===== config.mk =====
export PLATFORM = asap7
export DESIGN_NAME = hazard_stall_ctrl
export DESIGN_NICKNAME = d
export VERILOG_FILES = /design/src/rtl/cpu_pkg.sv /design/src/rtl/load_use_detect.sv /design/src/rtl/hazard_stall_ctrl.sv
export SDC_FILE = /design/constraint.sdc
export NUM_CORES = 1
export LEC_CHECK = 0
export ABC_AREA = 1
export BUFFER_PORTS_ARGS = -buffer_cell BUFx2_ASAP7_75t_R
export CORE_MARGIN = 2
export CORE_UTILIZATION = 28
export CORNER = TC
export CTS_CLUSTER_DIAMETER = 10
export DETAILED_ROUTE_END_ITERATION = 8
export GPL_ROUTABILITY_DRIVEN = 0
export MAX_ROUTING_LAYER = M5
export PLACE_DENSITY_LB_ADDON = 0.2
export SLEW_MARGIN = 0
export SYNTH_ARGS = -nofsm -noshare
export SYNTH_HDL_FRONTEND = slang
export SYNTH_SLANG_ARGS = --single-unit

===== constraint.sdc =====
# times in ps, capacitances in fF
create_clock -name clk -period 490 [get_ports clk]
set_input_delay 98 -clock clk [delete_from_list [all_inputs] [get_ports clk]]
set_output_delay 98 -clock clk [all_outputs]
set_load 1 [all_outputs]

===== src/rtl/cpu_pkg.sv =====
// Shared opcode map, hazard controller state type and source-register decode.
package cpu_pkg;

  localparam logic [3:0] OP_ADD    = 4'h0;
  localparam logic [3:0] OP_SUB    = 4'h1;
  localparam logic [3:0] OP_XOR    = 4'h2;
  localparam logic [3:0] OP_RED    = 4'h3;
  localparam logic [3:0] OP_SLL    = 4'h4;
  localparam logic [3:0] OP_SRA    = 4'h5;
  localparam logic [3:0] OP_ROR    = 4'h6;
  localparam logic [3:0] OP_PADDSB = 4'h7;
  localparam logic [3:0] OP_LW     = 4'h8;
  localparam logic [3:0] OP_SW     = 4'h9;
  localparam logic [3:0] OP_LLB    = 4'hA;
  localparam logic [3:0] OP_LHB    = 4'hB;
  localparam logic [3:0] OP_B      = 4'hC;
  localparam logic [3:0] OP_BR     = 4'hD;
  localparam logic [3:0] OP_PCS    = 4'hE;
  localparam logic [3:0] OP_HLT    = 4'hF;

  typedef enum logic [2:0] {
    ST_RUN        = 3'd0,
    ST_LOAD_STALL = 3'd1,
    ST_MEM_WAIT   = 3'd2,
    ST_DRAIN      = 3'd3,
    ST_HALTED     = 3'd4
  } hz_state_t;

  typedef struct packed {
    logic use_rs;
    logic use_rt;
    logic use_rd;
  } src_use_t;

  // LLB/LHB read rd because they merge a byte into the existing value.
  function automatic src_use_t src_regs(input logic [15:0] instr);
    src_use_t u;
    u = '0;
    case (instr[15:12])
      OP_ADD, OP_SUB, OP_XOR, OP_RED, OP_PADDSB: begin
        u.use_rs = 1'b1;
        u.use_rt = 1'b1;
      end
      OP_SLL, OP_SRA, OP_ROR, OP_LW, OP_BR: u.use_rs = 1'b1;
      OP_SW: begin
        u.use_rs = 1'b1;
        u.use_rd = 1'b1;
      end
      OP_LLB, OP_LHB: u.use_rd = 1'b1;
      OP_B, OP_PCS, OP_HLT: u = '0;
      default: u = '0;
    endcase
    return u;
  endfunction

endpackage


===== src/rtl/load_use_detect.sv =====
// Combinational load-use hazard: a load in D/E whose destination feeds the F/D instruction.
module load_use_detect
  import cpu_pkg::*;
(
  input  logic [15:0] instr_fd,
  input  logic        mem_read_de,
  input  logic        reg_write_de,
  input  logic [3:0]  rd_de,
  output logic        hz
);

  src_use_t use_f;
  logic     match;

  always_comb begin
    use_f = src_regs(instr_fd);
    match = (use_f.use_rs && (instr_fd[7:4]  == rd_de)) ||
            (use_f.use_rt && (instr_fd[3:0]  == rd_de)) ||
            (use_f.use_rd && (instr_fd[11:8] == rd_de));
    hz    = mem_read_de && reg_write_de && (rd_de != 4'd0) && match;
  end

endmodule


===== src/rtl/hazard_stall_ctrl.sv =====
// Pipeline-register enable/flush controller: load-use stall, branch squash,
// memory-wait freeze and halt drain, plus a saturating stall-cycle counter.
module hazard_stall_ctrl
  import cpu_pkg::*;
#(
  parameter int DRAIN_CYCLES = 3
) (
  input  logic        clk,
  input  logic        rst,
  input  logic [15:0] instr_fd,
  input  logic        mem_read_de,
  input  logic        reg_write_de,
  input  logic [3:0]  rd_de,
  input  logic        branch_taken_d,
  input  logic        imem_ready,
  input  logic        dmem_ready,
  output logic        pc_write,
  output logic        fd_enable,
  output logic        fd_flush,
  output logic        de_enable,
  output logic        de_flush,
  output logic        em_enable,
  output logic        mw_enable,
  output logic        halted,
  output logic [15:0] stall_count
);

  hz_state_t  state, state_nxt, ret_state, ret_nxt, eff;
  logic [1:0] cnt, cnt_nxt;
  logic       hz, mw;

  load_use_detect u_detect (
    .instr_fd     (instr_fd),
    .mem_read_de  (mem_read_de),
    .reg_write_de (reg_write_de),
    .rd_de        (rd_de),
    .hz           (hz)
  );

  assign mw = !imem_ready || !dmem_ready;

  always_comb begin
    pc_write  = 1'b1;
    fd_enable = 1'b1;
    fd_flush  = 1'b0;
    de_enable = 1'b1;
    de_flush  = 1'b0;
    em_enable = 1'b1;
    mw_enable = 1'b1;
    halted    = 1'b0;
    state_nxt = state;
    ret_nxt   = ret_state;
    cnt_nxt   = cnt;
    // After a memory wait clears, act as the state we were frozen in.
    eff       = (state == ST_MEM_WAIT) ? ret_state : state;
    if (rst) begin
      if (state == ST_HALTED) begin
        pc_write  = 1'b0;
        fd_enable = 1'b0;
        de_enable = 1'b0;
        em_enable = 1'b0;
        mw_enable = 1'b0;
        halted    = 1'b1;
      end else if (mw) begin
        pc_write  = 1'b0;
        fd_enable = 1'b0;
        de_enable = 1'b0;
        em_enable = 1'b0;
        mw_enable = 1'b0;
        state_nxt = ST_MEM_WAIT;
        if (state != ST_MEM_WAIT)
          ret_nxt = (state == ST_DRAIN) ? ST_DRAIN : ST_RUN;
      end else if (eff == ST_DRAIN) begin
        pc_write  = 1'b0;
        fd_enable = 1'b0;
        de_flush  = 1'b1;
        cnt_nxt   = cnt - 2'd1;
        state_nxt = (cnt <= 2'd1) ? ST_HALTED : ST_DRAIN;
      end else if (hz && (eff == ST_RUN)) begin
        pc_write  = 1'b0;
        fd_enable = 1'b0;
        de_flush  = 1'b1;
        state_nxt = ST_LOAD_STALL;
      end else if (instr_fd[15:12] == OP_HLT) begin
        pc_write  = 1'b0;
        fd_flush  = 1'b1;
        cnt_nxt   = 2'(DRAIN_CYCLES);
        state_nxt = ST_DRAIN;
      end else begin
        fd_flush  = branch_taken_d;
        state_nxt = ST_RUN;
      end
    end
  end

  always_ff @(posedge clk or negedge rst) begin
    if (!rst) begin
      state       <= ST_RUN;
      ret_state   <= ST_RUN;
      cnt         <= 2'd0;
      stall_count <= 16'd0;
    end else begin
      state     <= state_nxt;
      ret_state <= ret_nxt;
      cnt       <= cnt_nxt;
      if (!pc_write && (state != ST_HALTED) && (stall_count != 16'hFFFF))
        stall_count <= stall_count + 16'd1;
    end
  end

endmodule


### Yosys cells after proc, flatten, opt, wreduce, memory -nomap -nowiden

Cells that the tools add are included.
Widths: inputs -> output; s select.

| operators by class | value |
|---|---|
| add/subtract/negate cells | 2 |
| magnitude comparators | 1 |
| equality and inequality tests | 24 |
| multiplexer cells | 40 |
| bitwise logic cells | 2 |
| reductions and logical operators | 25 |

Operators by type and width:

| cell | count |
|---|---|
| $mux 1 | 30 |
| $eq 4x4->1 const B | 6 |
| $add 16x1->16 const B | 1 |
| $eq 4x3->1 const B | 4 |
| $ne 16x16->1 const B | 1 |
| $eq 4x4->1 | 3 |
| $mux 2 | 6 |
| $mux 3 | 4 |
| $reduce_or 11->1 | 1 |
| $eq 3x2->1 const B | 3 |
| $logic_and 1x1->1 | 9 |
| $eq 4x2->1 const B | 2 |
| $reduce_and 5->1 | 1 |
| $reduce_or 5->1 | 1 |
| $eq 4x1->1 const B | 1 |
| $logic_not 4->1 | 1 |
| $reduce_and 4->1 | 1 |
| $reduce_bool 4->1 | 1 |
| $eq 3x3->1 const B | 1 |
| $logic_not 1->1 | 3 |
| $logic_not 3->1 | 1 |
| $logic_or 1x1->1 | 3 |
| $ne 3x2->1 const B | 1 |
| $ne 3x3->1 const B | 1 |
| 7 further kinds | 8 |

| storage, ports and cells | value |
|---|---|
| register bits | 24 |
| input port bits | 27 |
| output and inout port bits | 24 |

### Logic depth before layout (Yosys ltp)

Gate-level depths: netlist (run 1).

| depth | value |
|---|---|
| depth after elaboration | 16 |
| mapped depth | 10 |
| depth with buffers taken out | 9 |

### Cells and area by module

From an unflattened synthesis (run 1), not the netlist that was laid out.

| second synthesis, totals | value |
|---|---|
| cell total of the unflattened synthesis | 211 |
| area total of the unflattened synthesis | 28.081 um^2 |

Modules (own cells, without submodules):

| module | instances | cells an instance | area an instance (um^2) | seq. area each (um^2) |
|---|---|---|---|---|
| hazard_stall_ctrl | 1 | 178 | 23.970 | 8.340 |
| load_use_detect | 1 | 33 | 4.112 | 0.000 |

### Worst setup path after synthesis (run 1)

No wires, ideal clock.

| timing | value |
|---|---|
| path type | input port to output port |
| start point | input port instr_fd[0] |
| end point | output port fd_flush |
| data arrival time | 253.9 ps |
| data required time | 392.0 ps |
| setup slack | 138.1 ps |
| stages on the path | 8 |
| buffers on the path | 0 |
| cell sequence | XOR2x2 NOR2x1 NAND2x1 NOR2x1 NOR2x1 AOI21x1 OR3x1 AOI21x1 |

| between the ends | value |
|---|---|
| word-level cells in the longest chain between the ends | 11 |

Ends and longest elaborated chain:

| what | RTL line | RTL |
|---|---|---|
| start: declaration | hazard_stall_ctrl.sv:10 | `input logic [15:0] instr_fd,` |
| $eq 4x4->1 | load_use_detect.sv:18 | `(use_f.use_rt && (instr_fd[3:0] == rd_de)) \|\|` |
| $logic_and 1x1->1 | load_use_detect.sv:18 |  |
| $logic_or 1x1->1 | load_use_detect.sv:17 | `match = (use_f.use_rs && (instr_fd[7:4] == rd_de)) \|\|` |
| $logic_or 1x1->1 | load_use_detect.sv:18 |  |
| $logic_and 1x1->1 | load_use_detect.sv:20 | `hz = mem_read_de && reg_write_de && (rd_de != 4'd0) && match;` |
| $logic_and 1x1->1 | hazard_stall_ctrl.sv:79 | `end else if (hz && (eff == ST_RUN)) begin` |
| $mux 1 | hazard_stall_ctrl.sv:79 |  |
| $mux 1 | hazard_stall_ctrl.sv:73 | `end else if (eff == ST_DRAIN) begin` |
| $mux 1 | hazard_stall_ctrl.sv:64 | `end else if (mw) begin` |
| $mux 1 | hazard_stall_ctrl.sv:57 | `if (state == ST_HALTED) begin` |
| $mux 1 | hazard_stall_ctrl.sv:56 | `if (rst) begin` |
| end: declaration | hazard_stall_ctrl.sv:19 | `output logic fd_flush,` |

No other way between the ends.

### Worst setup path in the final report (run 1)

| timing | value |
|---|---|
| start point | register state[0] |
| end point | output port fd_enable |

| between the ends | value |
|---|---|
| word-level cells in the longest chain between the ends | 9 |
| elaborated cells between the ends (all ways) | 11 |

Ends and longest elaborated chain:

| what | RTL line | RTL |
|---|---|---|
| start: declaration | hazard_stall_ctrl.sv:28 | `hz_state_t state, state_nxt, ret_state, ret_nxt, eff;` |
| start signal: assignment | hazard_stall_ctrl.sv:103 | `state <= state_nxt;` |
| $eq 3x2->1 | hazard_stall_ctrl.sv:55 | `eff = (state == ST_MEM_WAIT) ? ret_state : state;` |
| $mux 3 | hazard_stall_ctrl.sv:55 |  |
| $logic_not 3->1 | hazard_stall_ctrl.sv:79 |  |
| $logic_and 1x1->1 | hazard_stall_ctrl.sv:79 |  |
| $mux 1 | hazard_stall_ctrl.sv:79 |  |
| $mux 1 | hazard_stall_ctrl.sv:73 |  |
| $mux 1 | hazard_stall_ctrl.sv:64 |  |
| $mux 1 * | hazard_stall_ctrl.sv:57 |  |
| $mux 1 * | hazard_stall_ctrl.sv:56 |  |
| end: declaration | hazard_stall_ctrl.sv:18 | `output logic fd_enable,` |

Mark *: on every way between the ends. The rest lies on a longest branch, timed or not.

==> flow_metrics.tcl, run 1 <==
set metrics [dict create \
    status "finished, final reports clean" \
    diodes 0 \
    detail-route-antenna-nets 0 \
    wirelength_um 585 \
    grt_setup_unrepaired "no" \
    synth_seq_cells 22 \
    cp-end-kind "primary output" \
    min_period_ps 433 \
    reg2reg_slack_ps 129 \
    holdBufCountCts 0 \
    crit_chain "AND3x1, NOR2x1, AND2x4, INVx1, OR3x1, NAND2x1, BUFx2" \
    min_path_type "reg2reg" \
    r2r_cells 9 \
    r2r_start "stall_count[1]" \
    tns_ps 0 \
    cts_setup_buffers 0 \
    fin_crit_sh 0.884 \
    remaining_drc_errors 0 \
    track_usage 0.0482 \
    drt_iter0_markers 46 \
    cp-start-kind "flop" \
    htree_levels 1 \
    final_cell_mix "BUFx2 (53), INVx1 (33), NAND2x1 (22), DFFASRHQNx1 (22), TIEHIx1 (22)" \
    grt_max_degree 25 \
    layout_commonest_cell "BUFx2" \
    multi_input_comb_area_um2 18.3 \
    min_from "stall_count[15]" \
    portBuffers 50 \
    yosysWarnings 1 \
    die_width_um 14.1 \
    async_flop_share 1.00 \
    cts_resized 0 \
    wl_per_cell_um 1.65 \
    grt_pass1_wl_um 952 \
    timing.hold.ws_ps 57.4 \
    place_ws_ps 81.0 \
    gr-total-overflow 0 \
    final_layout_size_suffix_gt1_frac 0.410 \
    vdd_drop_max_mv 1.02 \
    nets 311 \
    postLayoutSetupSlackWorst_ps 56.8 \
    path_max_fanout 8 \
    cts_tree "built" \
    cp_slowest_cell "DFFASRHQNx1" \
    critPathKind "reg2out" \
    dr.pass1.iters 2 \
    place_hpwl_um 499 \
    cp_data_required_time_ps 392 \
    seqCellArea_um2 8.34 \
    worstPathArrival_ps 335 \
    drv_cap 0 \
    synth-main-ff-cell "DFFASRHQNx1" \
    area_growth_pct 23.8 \
    numCtsBuffers 3 \
    skew_ps 5.81 \
    setup_viol_count_final 0 \
    syn_inst 209 \
    start_util 0.295 \
    clkSinkCount 22 \
    io_pins 51 \
    yosys.cell_types.count 31 \
    cp_num_buf_inv 2 \
    grt_pass1_vias 1923 \
    core_um2 97.6 \
    yosysSeqAreaShare 0.289 \
    rows 36 \
    tightest_slew_ps 160 \
    vias_per_cell 5.42 \
    clk_path_buf_depth 2 \
    m2_length_um 217 \
    clkLatencyLatePin_ps 50 \
    critPathTopFamily "simple AND/OR/NAND/NOR gates" \
    holdPathStages 1 \
    startpoint "state[0]" \
    die-area_um2 200 \
    wl_m3_um 278 \
    hold_violations 0 \
    dr_wl_m4_um 56 \
    fillers 507 \
    maxSlewHeadroom 0.501 \
    slew_violations 0 \
    final_core_util 0.365 \
    vias 1924 \
    die_y_um 14.1 \
    syn_avg_cell_area_um2 0.138 \
    leakagePower_nw 25.5 \
    slowest_delay_ps 85 \
    path_depth 7 \
    clk_pin_slew_ps 39 \
    fmax_ghz 2.31 \
    p_per_area_nw_per_um2 5520 \
    root_buffer "BUFx2" \
    synth_area_um2 28.8 \
]
-- synth_stat cells (all sizes together) (6+ instances only) --
| library cell | instances | area share |
|---|---|---|
| DFFASRHQN | 22 | 0.29 |
| AO21 | 6 | 0.018 |
| NAND3 | 6 | 0.043 |
| NOR3 | 6 | 0.038 |
| XOR2 | 21 | 0.12 |
| OAI21 | 18 | 0.073 |
| NOR2 | 12 | 0.038 |
| NAND2 | 42 | 0.17 |
| AOI21 | 7 | 0.028 |
| INV | 35 | 0.055 |
-- power by group --
part / internal (W) / switching, W
Clock: 0.0000132 / 0.0000175
Sequential: 0.0000534 / 0.0000128
Combinational: 0.0000440 / 0.0000559
Total: 0.000111 / 0.0000861
-- registers in the layout, summed over array words and instances (netlist names) --
signal	count
state	3
cnt	2
stall_count	16
ret_state	1
-- logic make-up after synthesis --
| logic type | after synthesis | synth area share |
|---|---|---|
| xor+xnor | 25 | 0.139 |
| flops | 22 | 0.289 |
| other cells | 1 | 0.00152 |
| compound gates | 39 | 0.155 |
| buf+inv | 40 | 0.0744 |
| simple gates | 82 | 0.341 |
-- final timing paths --
kind / endpoint
setup / recovery: fd_enable
hold / removal: stall_count[15]
setup reg to reg: stall_count[2]
hold reg to reg: stall_count[15]
max in group asynchronous: state[2]
min in group asynchronous: stall_count[0]
-- final cells by class --
cell class | instances | share of cell area
multi-input cells | 146 | 0.513
flip-flops and latches | 22 | 0.234
repair buffers | 54 | 0.112
well taps | 72 | 0.0589
inverters | 35 | 0.0446
tie cells | 22 | 0.0270
clock buffers | 4 | 0.0110
-- per-stage QoR --
step | instance area (um2) | power [W] | cells
finish | 35.7 | 0.000197 | 355
global route | 35.7 | 0.000206 | 355
CTS | 35.7 | 0.000199 | 355
detailed placement | 35.3 | 0.000169 | 351
global placement | 35.3 | 0.000169 | 351
floorplan | 29.7 | 0.000148 | 230
-- per-layer routing --
layer,global-route usage,vias to the layer above,share of wire
M1,-,785,-
M6,-,0,0
M2,0.0755,1035,0.37
M7,-,-,0
M3,0.0728,79,0.48
M5,0.0149,0,0.056
M4,0.0181,25,0.096
Note: power is estimated with default switching activity, not from simulation.
==> run 2, diff against run 1 <==
CELL_PAD_IN_SITES_DETAIL_PLACEMENT = 1   (was unset)
CELL_PAD_IN_SITES_GLOBAL_PLACEMENT = 1   (was unset)
==> run 2 against run 1 <==
Compared with the run above: fmax rose by 0.66%; clock-buffer cell count did not move; sequential power barely moved; first-iteration DRC count fell by 67%; clock power fell by 3%; utilization did not move; critical path type unchanged.
==> flow_metrics.tcl, run 2 (synthesis results as in run 1) <==
set metrics [dict create \
    die-area_um2 200 \
    worstPathArrival_ps 332 \
    maxSlewHeadroom 0.498 \
    final_layout_size_suffix_gt1_frac 0.410 \
    dr.pass1.iters 2 \
    timing.rr.end "stall_count[6]" \
    cts_tree "built" \
    p_int_w 0.000111 \
    startpoint "state[0]" \
    diodes 0 \
    leakagePower_nw 25.5 \
    p_comb_frac 0.512 \
    gr-total-overflow 0 \
    slew_violations 0 \
    vias 1939 \
    io_pins 51 \
    drv_cap 0 \
    endpoint "fd_enable" \
    r2r_start "state[0]" \
    p_per_area_nw_per_um2 5510 \
    reg.largest.list "stall_count x16, state x3, cnt x2" \
    postLayoutSetupSlackWorst_ps 59.7 \
    clk_pin_slew_ps 41 \
    die_y_um 14.1 \
    reg2reg_slack_ps 134 \
    area_growth_pct 23.8 \
    fmax_ghz 2.32 \
    status "finished, final reports clean" \
    clkPwrFrac 0.152 \
    holdBufCountCts 0 \
    min_period_ps 430 \
    path_max_fanout 8 \
    setup_viol_count_final 0 \
    tns_ps 0 \
    grt_pass1_vias 2050 \
    wl_m3_um 306 \
    die_width_um 14.1 \
    vias_per_cell 5.46 \
    remaining_drc_errors 0 \
    hold_violations 0 \
    timing.hold.ws_ps 57.9 \
    track_usage 0.0509 \
    cts_setup_buffers 0 \
    dr_wl_m4_um 57 \
    grt_pass1_wl_um 1010 \
    skew_ps 6.34 \
    layout_commonest_cell "BUFx2" \
    root_buffer "BUFx2" \
    cp-end-kind "primary output" \
    grt_setup_unrepaired "no" \
    portBuffers 50 \
    min_path_type "reg2reg" \
    nets 311 \
    wirelength_um 622 \
    core_um2 97.6 \
    m2_length_um 221 \
    fillers 609 \
    r2r_cells 7 \
    htree_levels 1 \
    p_seq_frac 0.336 \
    cts_resized 0 \
    critPathKind "reg2out" \
    regMostFlops "stall_count" \
    vdd_drop_max_mv 1.43 \
    clkSinkCount 22 \
    switching_share 0.437 \
    cp_data_required_time_ps 392 \
    largest_register_ffs 16 \
    wl_per_cell_um 1.75 \
    fin_crit_sh 0.878 \
    clk_path_buf_depth 2 \
    detail-route-antenna-nets 0 \
    power.switching_w 0.0000859 \
    clkLatencyLatePin_ps 50 \
    drt_iter0_markers 15 \
    place_ws_ps 81.3 \
    tightest_slew_ps 161 \
    rows 36 \
    numCtsBuffers 3 \
    cp-start-kind "flop" \
    grt_max_degree 25 \
    place_hpwl_um 524 \
    start_util 0.295 \
    final_cell_mix "BUFx2 (53), INVx1 (33), NAND2x1 (22), DFFASRHQNx1 (22), TIEHIx1 (22)" \
]
## run 2: how the worst min path moves through the flow
stage	cells after the start	endpoint	startpoint
6_report	1	stall_count[15]	stall_count[15]
5_1_grt	1	ret_state[0]	ret_state[0]
4_1_cts	1	stall_count[15]	stall_count[15]
3_5_place_dp	1	stall_count[15]	stall_count[15]
3_3_place_gp	1	ret_state[0]	ret_state[0]
2_1_floorplan	1	stall_count[15]	stall_count[15]
## run 2: critical path, stage by stage, from the launching register on
cell	delay (ps)
DFFASRHQNx1	86
AND3x1	31
NOR2x1	31
AND2x4	36
INVx1	21
OR3x1	40
NAND2x1	14
BUFx2	23
## run 2: routing by layer
| layer | GRT usage | share of wire | vias up |
|---|---|---|---|
| M1 | - | - | 785 |
| M2 | 0.0753 | 0.36 | 1053 |
| M3 | 0.0802 | 0.49 | 70 |
| M4 | 0.0215 | 0.092 | 31 |
| M5 | 0.0137 | 0.059 | 0 |
| M6 | - | 0 | 0 |
| M7 | - | 0 | - |
## run 2: area by class of cell
cell class | count | area (um2) | area share
clock buffers | 4 | 0.394 | 0.0110
inverters | 35 | 1.59 | 0.0446
multi-input cells | 146 | 18.3 | 0.513
flip-flops and latches | 22 | 8.34 | 0.234
well taps | 72 | 2.10 | 0.0589
tie cells | 22 | 0.962 | 0.0270
repair buffers | 54 | 3.99 | 0.112
## run 2: stage by stage
stage	cells	area [um2]	power [W]	util
3_5_place_dp	351	35.3	0.000170	0.361
4_1_cts	355	35.7	0.000200	0.365
2_1_floorplan	230	29.7	0.000148	-
5_1_grt	355	35.7	0.000206	0.365
6_report	355	35.7	0.000196	0.365
3_3_place_gp	351	35.3	0.000170	0.361
## run 2: power groups by stage
stage / Sequential (W) / Clock (W) / Combinational (W)
after global routing: 0.0000672 / 0.0000325 / 0.000107
after detailed placement: 0.0000677 / 0 / 0.000102
after CTS: 0.0000663 / 0.0000311 / 0.000103
after floorplan: 0.0000663 / 0 / 0.0000822
after global placement: 0.0000676 / 0 / 0.000102
final: 0.0000661 / 0.0000298 / 0.000101
==> run 3, diff against run 2 <==
CORE_ASPECT_RATIO = 1.4   (was unset)
GPL_TIMING_DRIVEN = 0   (was unset)
SYNTH_HIERARCHICAL = 1   (was unset)
SYNTH_MINIMUM_KEEP_SIZE = 0   (was unset)
==> run 3 against run 2 <==
Compared with the run above: synthesized cell count is 0.96% higher; total power is 0.22% higher; clock-buffer cell count stayed put; cell area hardly changed; sequential share of layout area hardly changed; utilization is 0.14 points higher; register-to-register slack better by 38 ps; worst setup slack better by 15 ps; critical path depth is 3 higher; routed wire length is 7.9% lower; global-route usage is 0.17 points lower; die area is 1.3% lower; highest routed layer unchanged.
==> flow_metrics.tcl, run 3 <==
set metrics [dict create \
    status "finished, final reports clean" \
    path_max_fanout 4 \
    cp-start-kind "input port" \
    synth-main-ff-cell "DFFASRHQNx1" \
    yosysWarnings 33 \
    maxSlewHeadroom 0.615 \
    dp_cells 368 \
    dr.pass1.iters 2 \
    synth_common_cells "NAND2x1 (42), INVx1 (26), DFFASRHQNx1 (22), XOR2x2 (16), NAND2x2 (13)" \
    layout_commonest_cell "BUFx2" \
    wl_m3_um 297 \
    die-area_um2 198 \
    holdBufCountCts 0 \
    r2r_cells 9 \
    vias 1839 \
    startpoint "rd_de[3]" \
    die_width_um 12.5 \
    vdd_drop_max_mv 1.85 \
    place_hpwl_um 499 \
    reg.largest.list "stall_count x16, state x3, cnt x2" \
    grt_setup_unrepaired "no" \
    clk_path_buf_depth 2 \
    htree_levels 1 \
    hold_violations 0 \
    largest_register_ffs 16 \
    worstPathArrival_ps 317 \
    clkSinkCount 22 \
    reg2reg_slack_ps 172 \
    final_layout_size_suffix_gt1_frac 0.416 \
    die_y_um 15.8 \
    remaining_drc_errors 0 \
    drv_cap 0 \
    io_pins 51 \
    fin_crit_sh 0.848 \
    final_cell_mix "BUFx2 (52), NAND2x1 (42), INVx1 (26)" \
    min_path_type "in2async" \
    vias_per_cell 4.94 \
    fmax_ghz 2.41 \
    crit_chain "BUFx2, XNOR2x2, NAND3x1, NOR2x1, NOR2x1, AOI21x1, NAND3x1, AND2x2, AND3x1, BUFx2" \
    track_usage 0.0492 \
    slowest_delay_ps 38 \
    cts_tree "built" \
    clk_pin_slew_ps 23 \
    tns_ps 0 \
    synth_area_leaders "DFFASRHQNx1 (30%), NAND2x1 (13%), XOR2x2 (9.1%)" \
    wl_per_cell_um 1.54 \
    m2_length_um 172 \
    root_buffer "BUFx4" \
    cts_resized 0 \
    r2r_start "stall_count[1]" \
    core_um2 97.2 \
    clkLatencyLatePin_ps 54 \
    portBuffers 50 \
    grt_pass1_vias 1977 \
    timing.rr.end "stall_count[12]" \
    synth_seq_cells 22 \
    yosysTopAreaCellShare 0.297 \
    min_period_ps 415 \
    cts_setup_buffers 0 \
    gr-total-overflow 0 \
    diodes 0 \
    drt_iter0_markers 14 \
    nets 314 \
    detail-route-antenna-nets 0 \
    skew_ps 3.16 \
    slew_violations 0 \
    yosys.cell_types.count 28 \
    async_flop_share 1.00 \
    numCtsBuffers 3 \
    grt_max_degree 27 \
    leakagePower_nw 25.7 \
    yosysTopAreaCell "DFFASRHQNx1" \
    tightest_slew_ps 123 \
    syn_inst 211 \
    cp-end-kind "primary output" \
    fin_cells 372 \
    setup_viol_count_final 0 \
    syn_avg_cell_area_um2 0.133 \
    grt_pass1_wl_um 943 \
    rows 43 \
    yosysSeqAreaShare 0.297 \
    regMostFlops "stall_count" \
    p_per_area_nw_per_um2 5530 \
    wirelength_um 573 \
    critPathKind "in2out" \
    area_growth_pct 26.9 \
    synth_area_um2 28.1 \
    synth.most_common_cell "NAND2x1" \
    cp_slowest_cell "XNOR2x2" \
    power_w 0.000197 \
    cp_data_required_time_ps 392 \
    dr_wl_m4_um 72 \
    start_util 0.289 \
]
[run 3: worst max-delay path by stage]
| stage | cells past startpoint | endpoint | slack [ps] |
|---|---|---|---|
| 2_1_floorplan | 13 | stall_count[10] | 124 |
| 3_3_place_gp | 14 | stall_count[7] | 71 |
| 3_5_place_dp | 14 | stall_count[8] | 71 |
| 4_1_cts | 10 | fd_flush | 72 |
| 5_1_grt | 10 | fd_flush | 65 |
| 6_report | 10 | fd_flush | 75 |
[run 3: cells by family (layout without fill, tap and decap cells)]
| kind of cell | after synthesis | count (layout) | share of synthesized area |
|---|---|---|---|
| XOR/XNOR | 24 | 24 | 0.138 |
| other | 1 | 22 | 0.00156 |
| AO/OA/AOI/OAI | 33 | 33 | 0.129 |
| buffers and inverters | 40 | 94 | 0.0810 |
| AND/OR/NAND/NOR | 91 | 91 | 0.354 |
| flip-flops | 22 | 22 | 0.297 |
[run 3: power breakdown]
group	switching [W]	total, W	internal, W
logic	0.0000477	0.0000942	0.0000465
clock network	0.0000166	0.0000345	0.0000179
registers	0.0000145	0.0000682	0.0000537
total	0.0000788	0.000197	0.000118
[run 3: through the flow]
step	worst slack, ps	hold slack [ps]	cell area, um2	util
3_3_place_gp	71.2	62.4	35.2	0.362
3_5_place_dp	71.0	62.2	35.2	0.362
5_1_grt	65.2	62.8	35.6	0.367
2_1_floorplan	124	58.7	29.0	-
6_report	74.6	57.9	35.6	0.367
4_1_cts	71.7	61.3	35.6	0.367
[run 3: worst max-delay path, delay by kind of cell]
family | cells | cell delay, ps
xor+xnor | 1 | 38
simple gates | 6 | 128
compound gates | 1 | 12
buf+inv | 2 | 40
[run 3: metal layers]
layer	part of all wire	up-vias	global-route usage
M1	-	774	-
M2	0.30	974	0.0612
M3	0.52	68	0.0824
M4	0.13	23	0.0238
M5	0.052	0	0.0167
M6	0	0	-
M7	0	-	-
[run 3: area by class of cell]
| class | instances | area, um2 |
|---|---|---|
| inverter | 35 | 1.69 |
| multi-input combinational | 148 | 17.4 |
| fill | 614 | 61.5 |
| tap | 86 | 2.51 |
| clock buffer | 4 | 0.481 |
| tie | 22 | 0.962 |
| sequential | 22 | 8.34 |
| buffer | 5 | 0.583 |
| timing repair buffer | 50 | 3.65 |
